`src/rtl/eu_tx_buf.sv`:
```
// Transmit buffer for an execution unit: queues ALU result writes in a FIFO and
// sends them one at a time on the tx channel, backing off after each reject.
module eu_tx_buf #(
  parameter int DATA_WIDTH     = 16,
  parameter int ADDR_WIDTH     = 8,
  parameter int DEPTH          = 4,
  parameter int BACKOFF_CYCLES = 2,
  parameter int CNT_WIDTH      = 8
) (
  input  logic                     clk,
  input  logic                     reset_n,
  input  logic                     alu_wr_valid,
  input  logic [ADDR_WIDTH-1:0]    alu_wr_addr,
  input  logic [DATA_WIDTH-1:0]    alu_wr_data,
  output logic                     alu_wr_ready,
  output logic                     out_valid,
  output logic [ADDR_WIDTH-1:0]    out_addr,
  output logic [DATA_WIDTH-1:0]    out_data,
  input  logic                     out_success,
  output logic [$clog2(DEPTH):0]   occupancy,
  output logic [CNT_WIDTH-1:0]     reject_cnt
);

  localparam int PTR_W   = $clog2(DEPTH);
  localparam int BO_LOAD = (BACKOFF_CYCLES > 0) ? BACKOFF_CYCLES - 1 : 0;
  localparam int BO_W    = (BO_LOAD > 0) ? $clog2(BO_LOAD + 1) : 1;

  typedef enum logic [1:0] {
    IDLE    = 2'd0,
    SEND    = 2'd1,
    BACKOFF = 2'd2
  } state_t;

  logic [ADDR_WIDTH-1:0] addr_mem [DEPTH];
  logic [DATA_WIDTH-1:0] data_mem [DEPTH];

  logic [PTR_W-1:0] wr_ptr;
  logic [PTR_W-1:0] rd_ptr;
  logic [PTR_W:0]   count;
  logic [PTR_W:0]   count_next;
  logic             full;
  logic             push;
  logic             pop;

  state_t           state_q;
  state_t           state_d;
  logic [BO_W-1:0]  bo_ctr;

  function automatic logic [CNT_WIDTH-1:0] sat_inc(input logic [CNT_WIDTH-1:0] v);
    return (&v) ? v : v + CNT_WIDTH'(1);
  endfunction

  // Ready depends only on fullness, so a full buffer refuses writes even while popping.
  assign full         = (count == (PTR_W + 1)'(DEPTH));
  assign alu_wr_ready = ~full;
  assign push         = alu_wr_valid & alu_wr_ready;
  assign pop          = out_valid & out_success;
  assign occupancy    = count;

  assign out_addr = addr_mem[rd_ptr];
  assign out_data = data_mem[rd_ptr];

  always_comb begin
    count_next = count;
    case ({push, pop})
      2'b10:   count_next = count + (PTR_W + 1)'(1);
      2'b01:   count_next = count - (PTR_W + 1)'(1);
      default: count_next = count;
    endcase
  end

  always_ff @(posedge clk) begin
    if (push) begin
      addr_mem[wr_ptr] <= alu_wr_addr;
      data_mem[wr_ptr] <= alu_wr_data;
    end
  end

  always_ff @(posedge clk or negedge reset_n) begin
    if (!reset_n) begin
      wr_ptr <= '0;
      rd_ptr <= '0;
      count  <= '0;
    end else begin
      if (push) wr_ptr <= wr_ptr + PTR_W'(1);
      if (pop)  rd_ptr <= rd_ptr + PTR_W'(1);
      count <= count_next;
    end
  end

  always_ff @(posedge clk or negedge reset_n) begin
    if (!reset_n) begin
      state_q <= IDLE;
    end else begin
      state_q <= state_d;
    end
  end

  always_comb begin
    state_d = state_q;
    case (state_q)
      IDLE: begin
        if (count != '0) state_d = SEND;
      end
      SEND: begin
        if (out_success) begin
          state_d = (count_next != '0) ? SEND : IDLE;
        end else if (BACKOFF_CYCLES > 0) begin
          state_d = BACKOFF;
        end
      end
      BACKOFF: begin
        if (bo_ctr == '0) state_d = SEND;
      end
      default: state_d = IDLE;
    endcase
  end

  always_comb begin
    out_valid = (state_q == SEND);
  end

  // The head entry stays put during backoff, so the retry resends identical addr/data.
  always_ff @(posedge clk or negedge reset_n) begin
    if (!reset_n) begin
      bo_ctr <= '0;
    end else if (state_q == SEND && !out_success && BACKOFF_CYCLES > 0) begin
      bo_ctr <= BO_W'(BO_LOAD);
    end else if (state_q == BACKOFF && bo_ctr != '0) begin
      bo_ctr <= bo_ctr - BO_W'(1);
    end
  end

  always_ff @(posedge clk or negedge reset_n) begin
    if (!reset_n) begin
      reject_cnt <= '0;
    end else if (out_valid && !out_success) begin
      reject_cnt <= sat_inc(reject_cnt);
    end
  end

endmodule

```
`config.mk`:
```
export PLATFORM = asap7
export DESIGN_NAME = eu_tx_buf
export DESIGN_NICKNAME = d
export VERILOG_FILES = /design/src/rtl/eu_tx_buf.sv
export SDC_FILE = /design/constraint.sdc
export NUM_CORES = 1
export LEC_CHECK = 0
export BUFFER_PORTS_ARGS = -buffer_cell BUFx2_ASAP7_75t_R
export CORE_AREA = 1 1 12.4 17.1
export CORNER = TC
export CTS_BUF_LIST = BUFx8_ASAP7_75t_R
export CTS_CLUSTER_SIZE = 40
export DETAILED_ROUTE_END_ITERATION = 8
export DIE_AREA = 0 0 13.4 18.1
export PLACE_DENSITY = 0.71
export SYNTH_ARGS = -nofsm -noshare
export SYNTH_HDL_FRONTEND = slang
export SYNTH_SLANG_ARGS = --single-unit
```
`constraint.sdc`:
```
# times in ps, capacitances in fF
create_clock -name clk -period 310 [get_ports clk]
set_input_delay 31 -clock clk [delete_from_list [all_inputs] [get_ports clk]]
set_output_delay 31 -clock clk [all_outputs]
set_load 5 [all_outputs]
```
==> metrics.yaml, run 1 <==
status: "finished, violations left"
violations: "setup timing"
fp.dieW_um: 13.4
required_ps: 279
ys_warn_count: 1
netlist_area_um2: 79.5
dp.cells: 795
placed_cell_area_um2: 85.4
area_growth_pct: 17.2
worst_slew_pin_slew_ps: 127
r2r_slack_ps: 36
grt_usage_pct: 8.11
post-route-util_pct: 51.6
clk_latency_ps: 62
wl_m3_um: 846
fmax_mhz: 3210
layoutNonFillerInstCount: 859
fillCellCount: 957
worstPathArrival_ps: 280
power_density_nw_per_um2: 31500
tritoncts: "done"
yosysMostFrequentCell: "DFFHQNx1"
dp_hpwl_um: 998
worstPathCellList: "BUFx6f -> BUFx16f -> NAND2x1 -> OA211x2 -> AO21x1 -> BUFx3"
grt_setup_unrepaired: "yes"
gr-total-overflow: 0
pin_count: 65
power_w: 0.00294
synth_cell_types: 27
path_max_fanout: 9
fin_nets: 756
timing.slew.headroom_pct: 60.3
drt-m2-wl_um: 575
htree_levels: 4
grt_start_max_net_pins: 49
via_per_inst: 6.49
vias: 5578
layout-drive-gt1-share_pct: 35.1
cap_violations: 0
ir_worst_vdd_uv: 7060
rows: 59
wl_m4_um: 120
place.gp.congestion: 0.508
clock_path_buffers: 2
cts_sinks: 114
hold_viol: 0
syn_inst: 627
fin_worst_skew_ps: 3.65
ys_seq_area_share_pct: 43.8
yosysTopAreaCellShare_pct: 35.2
hold_ws_ps: 8.65
cts_root_buf: "BUFx8"
cp-start-kind: "register"
drt_iter0_drc: 142
multi_input_area_um2: 36.1
dieArea_um2: 243
finalWorstSetupSlack_ps: -1.09
drt-total-wl_mm: 1.59
drc_errors: 0
start_util_pct: 44.0
end_kind: "output pin"
cpMaxStageDelayCell: "DFFASRHQNx1"
yosysTopAreaCell: "DFFHQNx1"
regArea_um2: 34.8
synth_ff_type: "DFFHQNx1"
p_leak_nw: 74.2
holdCritPathClass: "primary input to asynchronous set/reset pin"
synthArstFlopShare_pct: 15.8
die_y_um: 18.1
synthTopCellsByCount: "96 x DFFHQNx1, 92 x INVx1, 84 x AO21x1, 54 x NOR2x1, 50 x AND3x1"
grt_pass1_wl_mm: 2.52
worstSetupPathType: "register to output pin"
cts.clk_slew.worst_paths_ps: 16
diodes: 0
grt_pass1_vias: 5431
cts_inserted_buffers: 17
firstDrtPassIters: 3
finalCritPeriodShare_pct: 100
cpPeakStageDelay_ps: 59
netlist_top_cells_area: "DFFHQNx1 35%, AO21x1 9.2%, DFFASRHQNx1 8.6%"
place.port_buffers: 64
fin_crit_ps: 311
detail-route-antenna-nets: 0
coreArea_um2: 181
final_cell_area_um2: 93.3
finalMaxSlewViolations: 0
yosys_register_bits: 114
wl_per_cell_um: 1.85
setup_viol: 1
avgSynthCellArea_um2: 0.127
[critical path, delay by kind of cell (launching register included)]
kind,cells,cell delay [ps]
compound gates,2,62
buf+inv,3,80
flops,1,59
simple gates,1,10
[cell type report]
class,instances,area share (%)
clock buffers,18,3.38
clock inverters,14,1.17
inverters,93,4.38
multi-input cells,374,38.7
flip-flops and latches,114,37.3
well taps,118,3.69
tie cells,18,0.844
repair buffers,110,10.6
[stage by stage]
step / TNS [ps] / setup WS [ps]
2_1_floorplan: 0 / 68.9
4_1_cts: -2.14 / -1.59
5_1_grt: -23.5 / -5.67
3_3_place_gp: 0 / 44.1
3_5_place_dp: 0 / 38.3
6_report: -1.09 / -1.09
[state kept, by name, summed over array words and instances, names as in the netlist]
register    cells
addr_mem       32
bo_ctr          1
data_mem       64
occupancy       3
rd_ptr          2
reject_cnt      8
state_q         2
wr_ptr          2
[metal layers]
layer / GRT usage [%] / share of wire [%]
M4: 2.18 / 7.6
M3: 17.9 / 53
M7: 0 / 0
M2: 16.7 / 36
M6: 0 / 0
M5: 2.55 / 2.9
[what timing repair did]
action	4_1_cts	5_1_grt
setup endpoints to repair	24	24
endpoints found under the hold margin	66	0
cloned	2	3
gates resized for setup	14	30
hold buffers	26	0
setup buffers	1	0
[cells by family after synthesis]
family | count (synthesis) | share of synthesized area, %
buffers and inverters | 138 | 10.9
DFF | 114 | 43.8
xor gates and xnor gates | 12 | 2.42
AOI/OAI and AO/OA | 187 | 23.2
and+or+nand+nor | 175 | 19.6
other | 1 | 0.0550
[cell usage in the layout, fill, tap and decap left out, types with 3 or more instances in the layout]
master and n:
BUFx8 18, BUFx2 67, TIEHIx1 18, AO21x2 37, BUFx3 31, NAND2x2 4
DFFASRHQNx1 18, NOR2x1 54, AND4x1 3, OA21x2 26, OR4x1 4, BUFx12f 3
INVx3 5, DFFHQNx1 96, BUFx6f 7, AO21x1 84, NAND2x1 48, INVx1 93
AOI21x1 5, AND3x1 50, OA211x2 30, XNOR2x2 12, INVx2 4, OAI21x1 3
AND2x2 7
[final timing paths]
kind | cells past startpoint | startpoint | to
setup / recovery | 6 | rd_ptr[0] | out_data[5]
setup reg to reg | 4 | occupancy[0] | data_mem[2][14]
hold reg to reg | 1 | data_mem[1][5] | data_mem[1][5]
max in group asynchronous | 3 | reset_n | rd_ptr[1]
min in group clk | 3 | alu_wr_data[14] | data_mem[3][14]
hold / removal | 3 | reset_n | bo_ctr
[where the power goes]
part           switching [W]  leakage, nW  internal (W)  total, W
sequential          0.000157         25.3      0.000832  0.000989
clock               0.000189         5.50      0.000214  0.000403
combinational       0.000787         43.5      0.000762   0.00155
total                0.00113         74.2       0.00181   0.00294
No activity file was read; power rests on OpenSTA's default activity.
==> inputs of run 2 (changes only) <==
--- a/config.mk
+++ b/config.mk
@@ -5,13 +5,14 @@
 export SDC_FILE = /design/constraint.sdc
 export NUM_CORES = 1
 export LEC_CHECK = 0
+export ABC_AREA = 1
 export BUFFER_PORTS_ARGS = -buffer_cell BUFx2_ASAP7_75t_R
-export CORE_AREA = 1 1 12.4 17.1
+export CORE_AREA = 1 1 12.1 16.7
 export CORNER = TC
 export CTS_BUF_LIST = BUFx8_ASAP7_75t_R
 export CTS_CLUSTER_SIZE = 40
 export DETAILED_ROUTE_END_ITERATION = 8
-export DIE_AREA = 0 0 13.4 18.1
+export DIE_AREA = 0 0 13.1 17.7
 export PLACE_DENSITY = 0.71
 export SYNTH_ARGS = -nofsm -noshare
 export SYNTH_HDL_FRONTEND = slang
==> run 2 against run 1 <==
Core utilization rose by 0.80 points. Fmax rose by 2.2%. Largest cell class unchanged. The flow now finishes without violations. Critical endpoint is now out_data[13]. Non-clock buffer count fell by 1. Clock skew fell by 0.15 ps.
==> metrics.yaml, run 2 <==
yosys_register_bits: 114
start_util_pct: 44.3
place.gp.congestion: 0.506
detail-route-antenna-nets: 0
htree_levels: 4
drt_iter0_drc: 78
area_growth_pct: 18.4
post-route-util_pct: 52.4
status: "finished, final reports clean"
path_max_fanout: 22
required_ps: 279
rows: 57
finalMaxSlewViolations: 0
top_register: "data_mem"
end_kind: "output pin"
final_common_cell: "NAND2x1"
worstPathArrival_ps: 273
place.port_buffers: 64
synth_cell_types: 24
ys_warn_count: 1
cts_inserted_buffers: 17
cts.clk_slew.worst_paths_ps: 14
coreArea_um2: 170
wl_per_cell_um: 1.73
finalCritPeriodShare_pct: 98.2
finalWorstSetupSlack_ps: 5.54
synthTopCellsByCount: "133 x NAND2x1, 98 x AO21x1, 98 x OA21x2, 96 x DFFHQNx1, 25 x INVx1"
crit_start: "rd_ptr[1]"
fin_worst_skew_ps: 3.51
grt_pass1_vias: 4998
fin_nets: 685
vias: 5025
holdCritPathClass: "primary input to asynchronous set/reset pin"
ir_worst_vdd_uv: 11300
fin_crit_ps: 304
via_per_inst: 6.42
reg_top3: "data_mem x64, addr_mem x32, reject_cnt x8"
netlist_area_um2: 75.4
layout-drive-gt1-share_pct: 37.7
synth_ff_type: "DFFHQNx1"
grt_setup_unrepaired: "yes"
drc_errors: 0
setup_viol: 0
place_ws_ps: 23.9
grt_pass1_wl_mm: 2.23
yosysTopAreaCell: "DFFHQNx1"
power_density_nw_per_um2: 31400
yosysTopAreaCellShare_pct: 37.1
drt-total-wl_mm: 1.35
fillCellCount: 889
ys_seq_area_share_pct: 46.2
cts_sinks: 114
yosysMostFrequentCell: "NAND2x1"
grt_start_max_net_pins: 49
gr-total-overflow: 0
timing.slew.headroom_pct: 67.2
hold_viol: 0
r2r_slack_ps: 11
worstSetupPathType: "register to output pin"
reg2regPathDepth: 6
firstDrtPassIters: 2
largest_reg_flops: 64
dp_hpwl_um: 887
cap_violations: 0
grt_usage_pct: 7.46
diodes: 0
syn_inst: 546
pin_count: 65
cts_root_buf: "BUFx8"
tritoncts: "done"
p_leak_nw: 70.5
netlist_top_cells_area: "DFFHQNx1 37%, NAND2x1 15%, OA21x2 13%"
fp.dieW_um: 13.1
cp-start-kind: "register"
synthArstFlopShare_pct: 15.8
rr_endpoint: "data_mem[2][12]"
dieArea_um2: 232
clock_path_buffers: 2
worst_slew_pin_slew_ps: 105
clk_latency_ps: 61
die_y_um: 17.7
avgSynthCellArea_um2: 0.138
timing.rr.start: "occupancy[1]"
fmax_mhz: 3280
mostFrequentLayoutCells: "133 x NAND2x1, 98 x AO21x1, 98 x OA21x2"
-- run 2: changes by cell type after synthesis, moves of 6 or more --
cell,delta
AND3x1,-50
AND2x2,-6
NOR2x1,-48
AO21x1,+14
BUFx12f,+6
NAND2x1,+84
XNOR2x2,-12
INVx1,-67
BUFx6f,-15
OA21x2,+72
XOR2x2,+10
AO21x2,-37
BUFx2,-6
OA211x2,-30
-- run 2: power breakdown --
part / internal (W) / total, W / switching [W]
Clock: 0.000265 / 0.000429 / 0.000163
Sequential: 0.000811 / 0.000964 / 0.000153
Combinational: 0.000691 / 0.00141 / 0.000720
-- run 2: repair_timing --
item / in CTS / in global routing
hold buffers: 28 / 0
hold endpoints to repair: 115 / 0
pin swaps: 0 / 9
setup endpoints to repair: 24 / 24
setup buffers: 1 / 1
resized for setup: 8 / 21
cloned: 1 / 0
-- run 2: cell type report --
type                            count  area (um^2)  area share, %
Tap cell                          114         3.32           3.72
Timing Repair Buffer              109         9.08           10.2
Inverter                           26         1.18           1.32
Clock inverter                      7        0.408          0.457
Multi-Input combinational cell    371         35.5           39.8
Sequential cell                   114         34.8           39.0
Tie cell                           18        0.787          0.881
Clock buffer                       24         4.20           4.70
-- run 2: worst max path at each step --
stage	endpoint	slack, ps	depth (start not counted)
6_report	out_data[13]	6	6
5_1_grt	out_data[13]	-8	6
4_1_cts	out_data[12]	-0.7	6
3_5_place_dp	data_mem[2][2]	24	6
3_3_place_gp	data_mem[2][3]	30	6
2_1_floorplan	state_q[0]	31	7
-- run 2: layer usage --
metal	up-vias	wire length, um	global-route usage, %
M3	224	715	15.6
M6	0	0	0
M1	2007	-	-
M5	0	48	2.81
M7	-	0	0
M2	2739	480	15.1
M4	55	109	2.87
-- run 2: cells by family (layout without fill, tap and decap cells) --
logic type                after synthesis  count (layout)  synth area share (%)
DFF                                   114             114                  46.2
other                                   1              18                0.0580
and+or+nand+nor                       155             155                  18.7
xor gates and xnor gates               11              11                  2.36
buffers and inverters                  60             166                  6.71
AOI/OAI and AO/OA                     205             205                  26.0
-- run 2: metrics by stage --
step	setup TNS [ps]	std cells	hold WS, ps	total power (W)	instance area [um^2]
finish	0	783	8.13	0.00280	89.3
global route	-64.7	783	5.89	0.00290	89.3
CTS	-0.728	782	6.93	0.00278	88.8
detailed placement	0	721	44.3	0.00234	81.8
global placement	0	721	43.8	0.00232	81.8
floorplan	0	563	9.84	0.00215	76.2
-- run 2: critical path: stages, from the launching register on --
cell	delay, ps
DFFASRHQNx1	72
INVx3	20
BUFx12f	26
AO21x1	26
AO21x1	24
NAND2x1	11
BUFx3	24
==> inputs of run 3 (changes only) <==
--- a/config.mk
+++ b/config.mk
@@ -7,13 +7,13 @@
 export LEC_CHECK = 0
 export ABC_AREA = 1
 export BUFFER_PORTS_ARGS = -buffer_cell BUFx2_ASAP7_75t_R
-export CORE_AREA = 1 1 12.1 16.7
+export CORE_AREA = 1 1 10.6 14.6
 export CORNER = TC
 export CTS_BUF_LIST = BUFx8_ASAP7_75t_R
 export CTS_CLUSTER_SIZE = 40
 export DETAILED_ROUTE_END_ITERATION = 8
-export DIE_AREA = 0 0 13.1 17.7
-export PLACE_DENSITY = 0.71
+export DIE_AREA = 0 0 11.6 15.6
+export PLACE_DENSITY = 0.88
 export SYNTH_ARGS = -nofsm -noshare
 export SYNTH_HDL_FRONTEND = slang
 export SYNTH_SLANG_ARGS = --single-unit
==> run 3 against run 2 <==
The flow now finishes with violations (setup timing). Worst hold slack improved by 0.81 ps. Routed wire length did not move. Sequential share of layout area grew 0.064 points. First-iteration DRC count is 6.4% lower. Total power rose by 0.37%. Clock skew is 3.3 ps higher. Final cell count decreased by 1.1%. Sequential cell count did not move. Sequential power hardly changed. Non-clock buffer count grew 4. Critical endpoint is now out_data[4]. Largest power group unchanged. Highest routed layer unchanged.
==> metrics.yaml, run 3 (same netlist as run 2, synthesis figures left out) <==
status: "finished, violations left"
violations: "setup timing"
path_buf_inv: 3
die_y_um: 15.6
dieArea_um2: 181
gr-total-overflow: 0
layout-drive-gt1-share_pct: 38.7
coreArea_um2: 129
fmax_mhz: 3220
clk_latency_ps: 63
worst_slew_pin_slew_ps: 115
path_delay_family: "buffers and inverters"
start_util_pct: 58.5
grt_setup_unrepaired: "yes"
reg_top3: "data_mem x64, addr_mem x32, reject_cnt x8"
drt_iter0_drc: 73
cpPeakStageDelay_ps: 75
firstDrtPassIters: 4
wl_m4_um: 100
mostFrequentLayoutCells: "133 x NAND2x1, 98 x AO21x1, 98 x OA21x2"
wl_m3_um: 751
largest_reg_flops: 64
wl_per_cell_um: 1.75
grt_usage_pct: 9.27
vias: 5075
cts_root_buf: "BUFx8"
htree_levels: 4
timing.slew.headroom_pct: 64.1
fin_crit_ps: 311
area_growth_pct: 18.2
holdCritPathClass: "primary input to asynchronous set/reset pin"
diodes: 0
cts_sinks: 114
drc_errors: 0
grt_pass1_vias: 5032
cp-start-kind: "register"
layoutNonFillerInstCount: 774
cpMaxStageDelayCell: "DFFASRHQNx1"
pwr-share-clk_pct: 14.5
grt_start_max_net_pins: 49
required_ps: 279
place.port_buffers: 64
cap_violations: 0
worstSetupPathType: "register to output pin"
final_common_cell: "NAND2x1"
setup_viol: 3
critPathMostFrequentCell: "AO21x1"
worstPathCellList: "INVx3 -> BUFx12f -> AO21x1 -> AO21x1 -> NAND2x1 -> BUFx3"
place.gp.congestion: 0.542
dp_hpwl_um: 874
dp.cells: 707
worstPathArrival_ps: 280
switchingPower_w: 0.00107
finalCritPeriodShare_pct: 100
fp.dieW_um: 11.6
end_kind: "output pin"
final_cell_area_um2: 89.2
fin_worst_skew_ps: 6.80
drt-m2-wl_um: 460
p_leak_nw: 70.7
finalWorstSetupSlack_ps: -0.546
rows: 50
grt_pass1_wl_mm: 2.21
p_sw_share_pct: 38.0
tritoncts: "done"
hold_ws_ps: 8.95
ir_worst_vdd_uv: 8580
detail-route-antenna-nets: 0
via_per_inst: 6.56
fillCellCount: 607
pin_count: 65
power_density_nw_per_um2: 31600
pwr-share-comb_pct: 51.3
cts_inserted_buffers: 17
drt-total-wl_mm: 1.35
fin_nets: 689
finalMaxSlewViolations: 0
placed_cell_area_um2: 81.4
clock_path_buffers: 2
path_max_fanout: 18
top_register: "data_mem"
cts.clk_slew.worst_paths_ps: 15
hold_viol: 0
power.internal_w: 0.00175
power_frac_seq_pct: 34.3
==> run 3: changes by cell type in the layout (fill, tap and decap cells not counted), sizes merged <==
cell and delta:
BUF -1, INV +6
==> run 3: power groups by stage <==
stage                     Sequential, W  Combinational (W)  Clock [W]
after CTS                      0.000965            0.00139   0.000410
after global routing           0.000978            0.00150   0.000423
after detailed placement       0.000976            0.00136          0
after global placement         0.000971            0.00134          0
final                          0.000965            0.00144   0.000407
after floorplan                0.000962            0.00119          0
==> run 3: per-layer routing <==
layer	share of wire [%]	GRT usage, %	vias up
M6	0	0	0
M3	56	20.9	230
M1	-	-	2016
M7	0	0	-
M2	34	17.8	2777
M4	7.4	3.24	52
M5	3.0	2.94	0
==> run 3: repair_timing <==
item	4_1_cts	5_1_grt
endpoints found under the hold margin	101	4
cloned	1	1
pin swaps	0	5
setup buffers	1	4
gates resized for setup	7	26
hold buffers	27	1
endpoints found under the setup margin	24	24
==> run 3: layout make-up <==
type / count / area [um^2] / share of cell area (%)
multi-input cells: 371 / 35.5 / 39.8
flip-flops and latches: 114 / 34.8 / 39.0
repair buffers: 113 / 9.59 / 10.8
clock buffers: 19 / 3.32 / 3.73
well taps: 100 / 2.92 / 3.27
inverters: 26 / 1.18 / 1.32
clock inverters: 13 / 1.04 / 1.16
tie cells: 18 / 0.787 / 0.883
==> run 3: final timing paths <==
| kind | startpoint | end | slack, ps | depth (start not counted) |
|---|---|---|---|---|
| worst max-delay path | rd_ptr[1] | out_data[4] | -0.5 | 6 |
| worst min-delay path | reset_n | reject_cnt[0] | 9 | 3 |
| worst max register to register | occupancy[1] | data_mem[0][2] | 3 | 6 |
| worst min register to register | data_mem[2][14] | data_mem[2][14] | 65 | 2 |
| max in group asynchronous | reset_n | wr_ptr[0] | 278 | 3 |
| min in group clk | alu_wr_addr[0] | addr_mem[3][0] | 12 | 3 |
==> run 3: worst register-to-register path, stage by stage (launching register included) <==
cell and delay (ps):
DFFASRHQNx1 74, NAND2x2 30, OAI21x1 34, OR3x1 41
BUFx6f 31, NAND2x1 57, OA21x2 25
==> run 3: stage by stage <==
step / setup WS [ps] / setup TNS (ps) / power (W) / util [%]
CTS: 0.115 / 0 / 0.00276 / 68.3
global placement: 23.1 / 0 / 0.00231 / 63.1
finish: -0.546 / -0.935 / 0.00281 / 69.1
global route: -9.14 / -130 / 0.00290 / 69.1
detailed placement: 17.8 / 0 / 0.00233 / 63.1
floorplan: 30.5 / 0 / 0.00215 / -
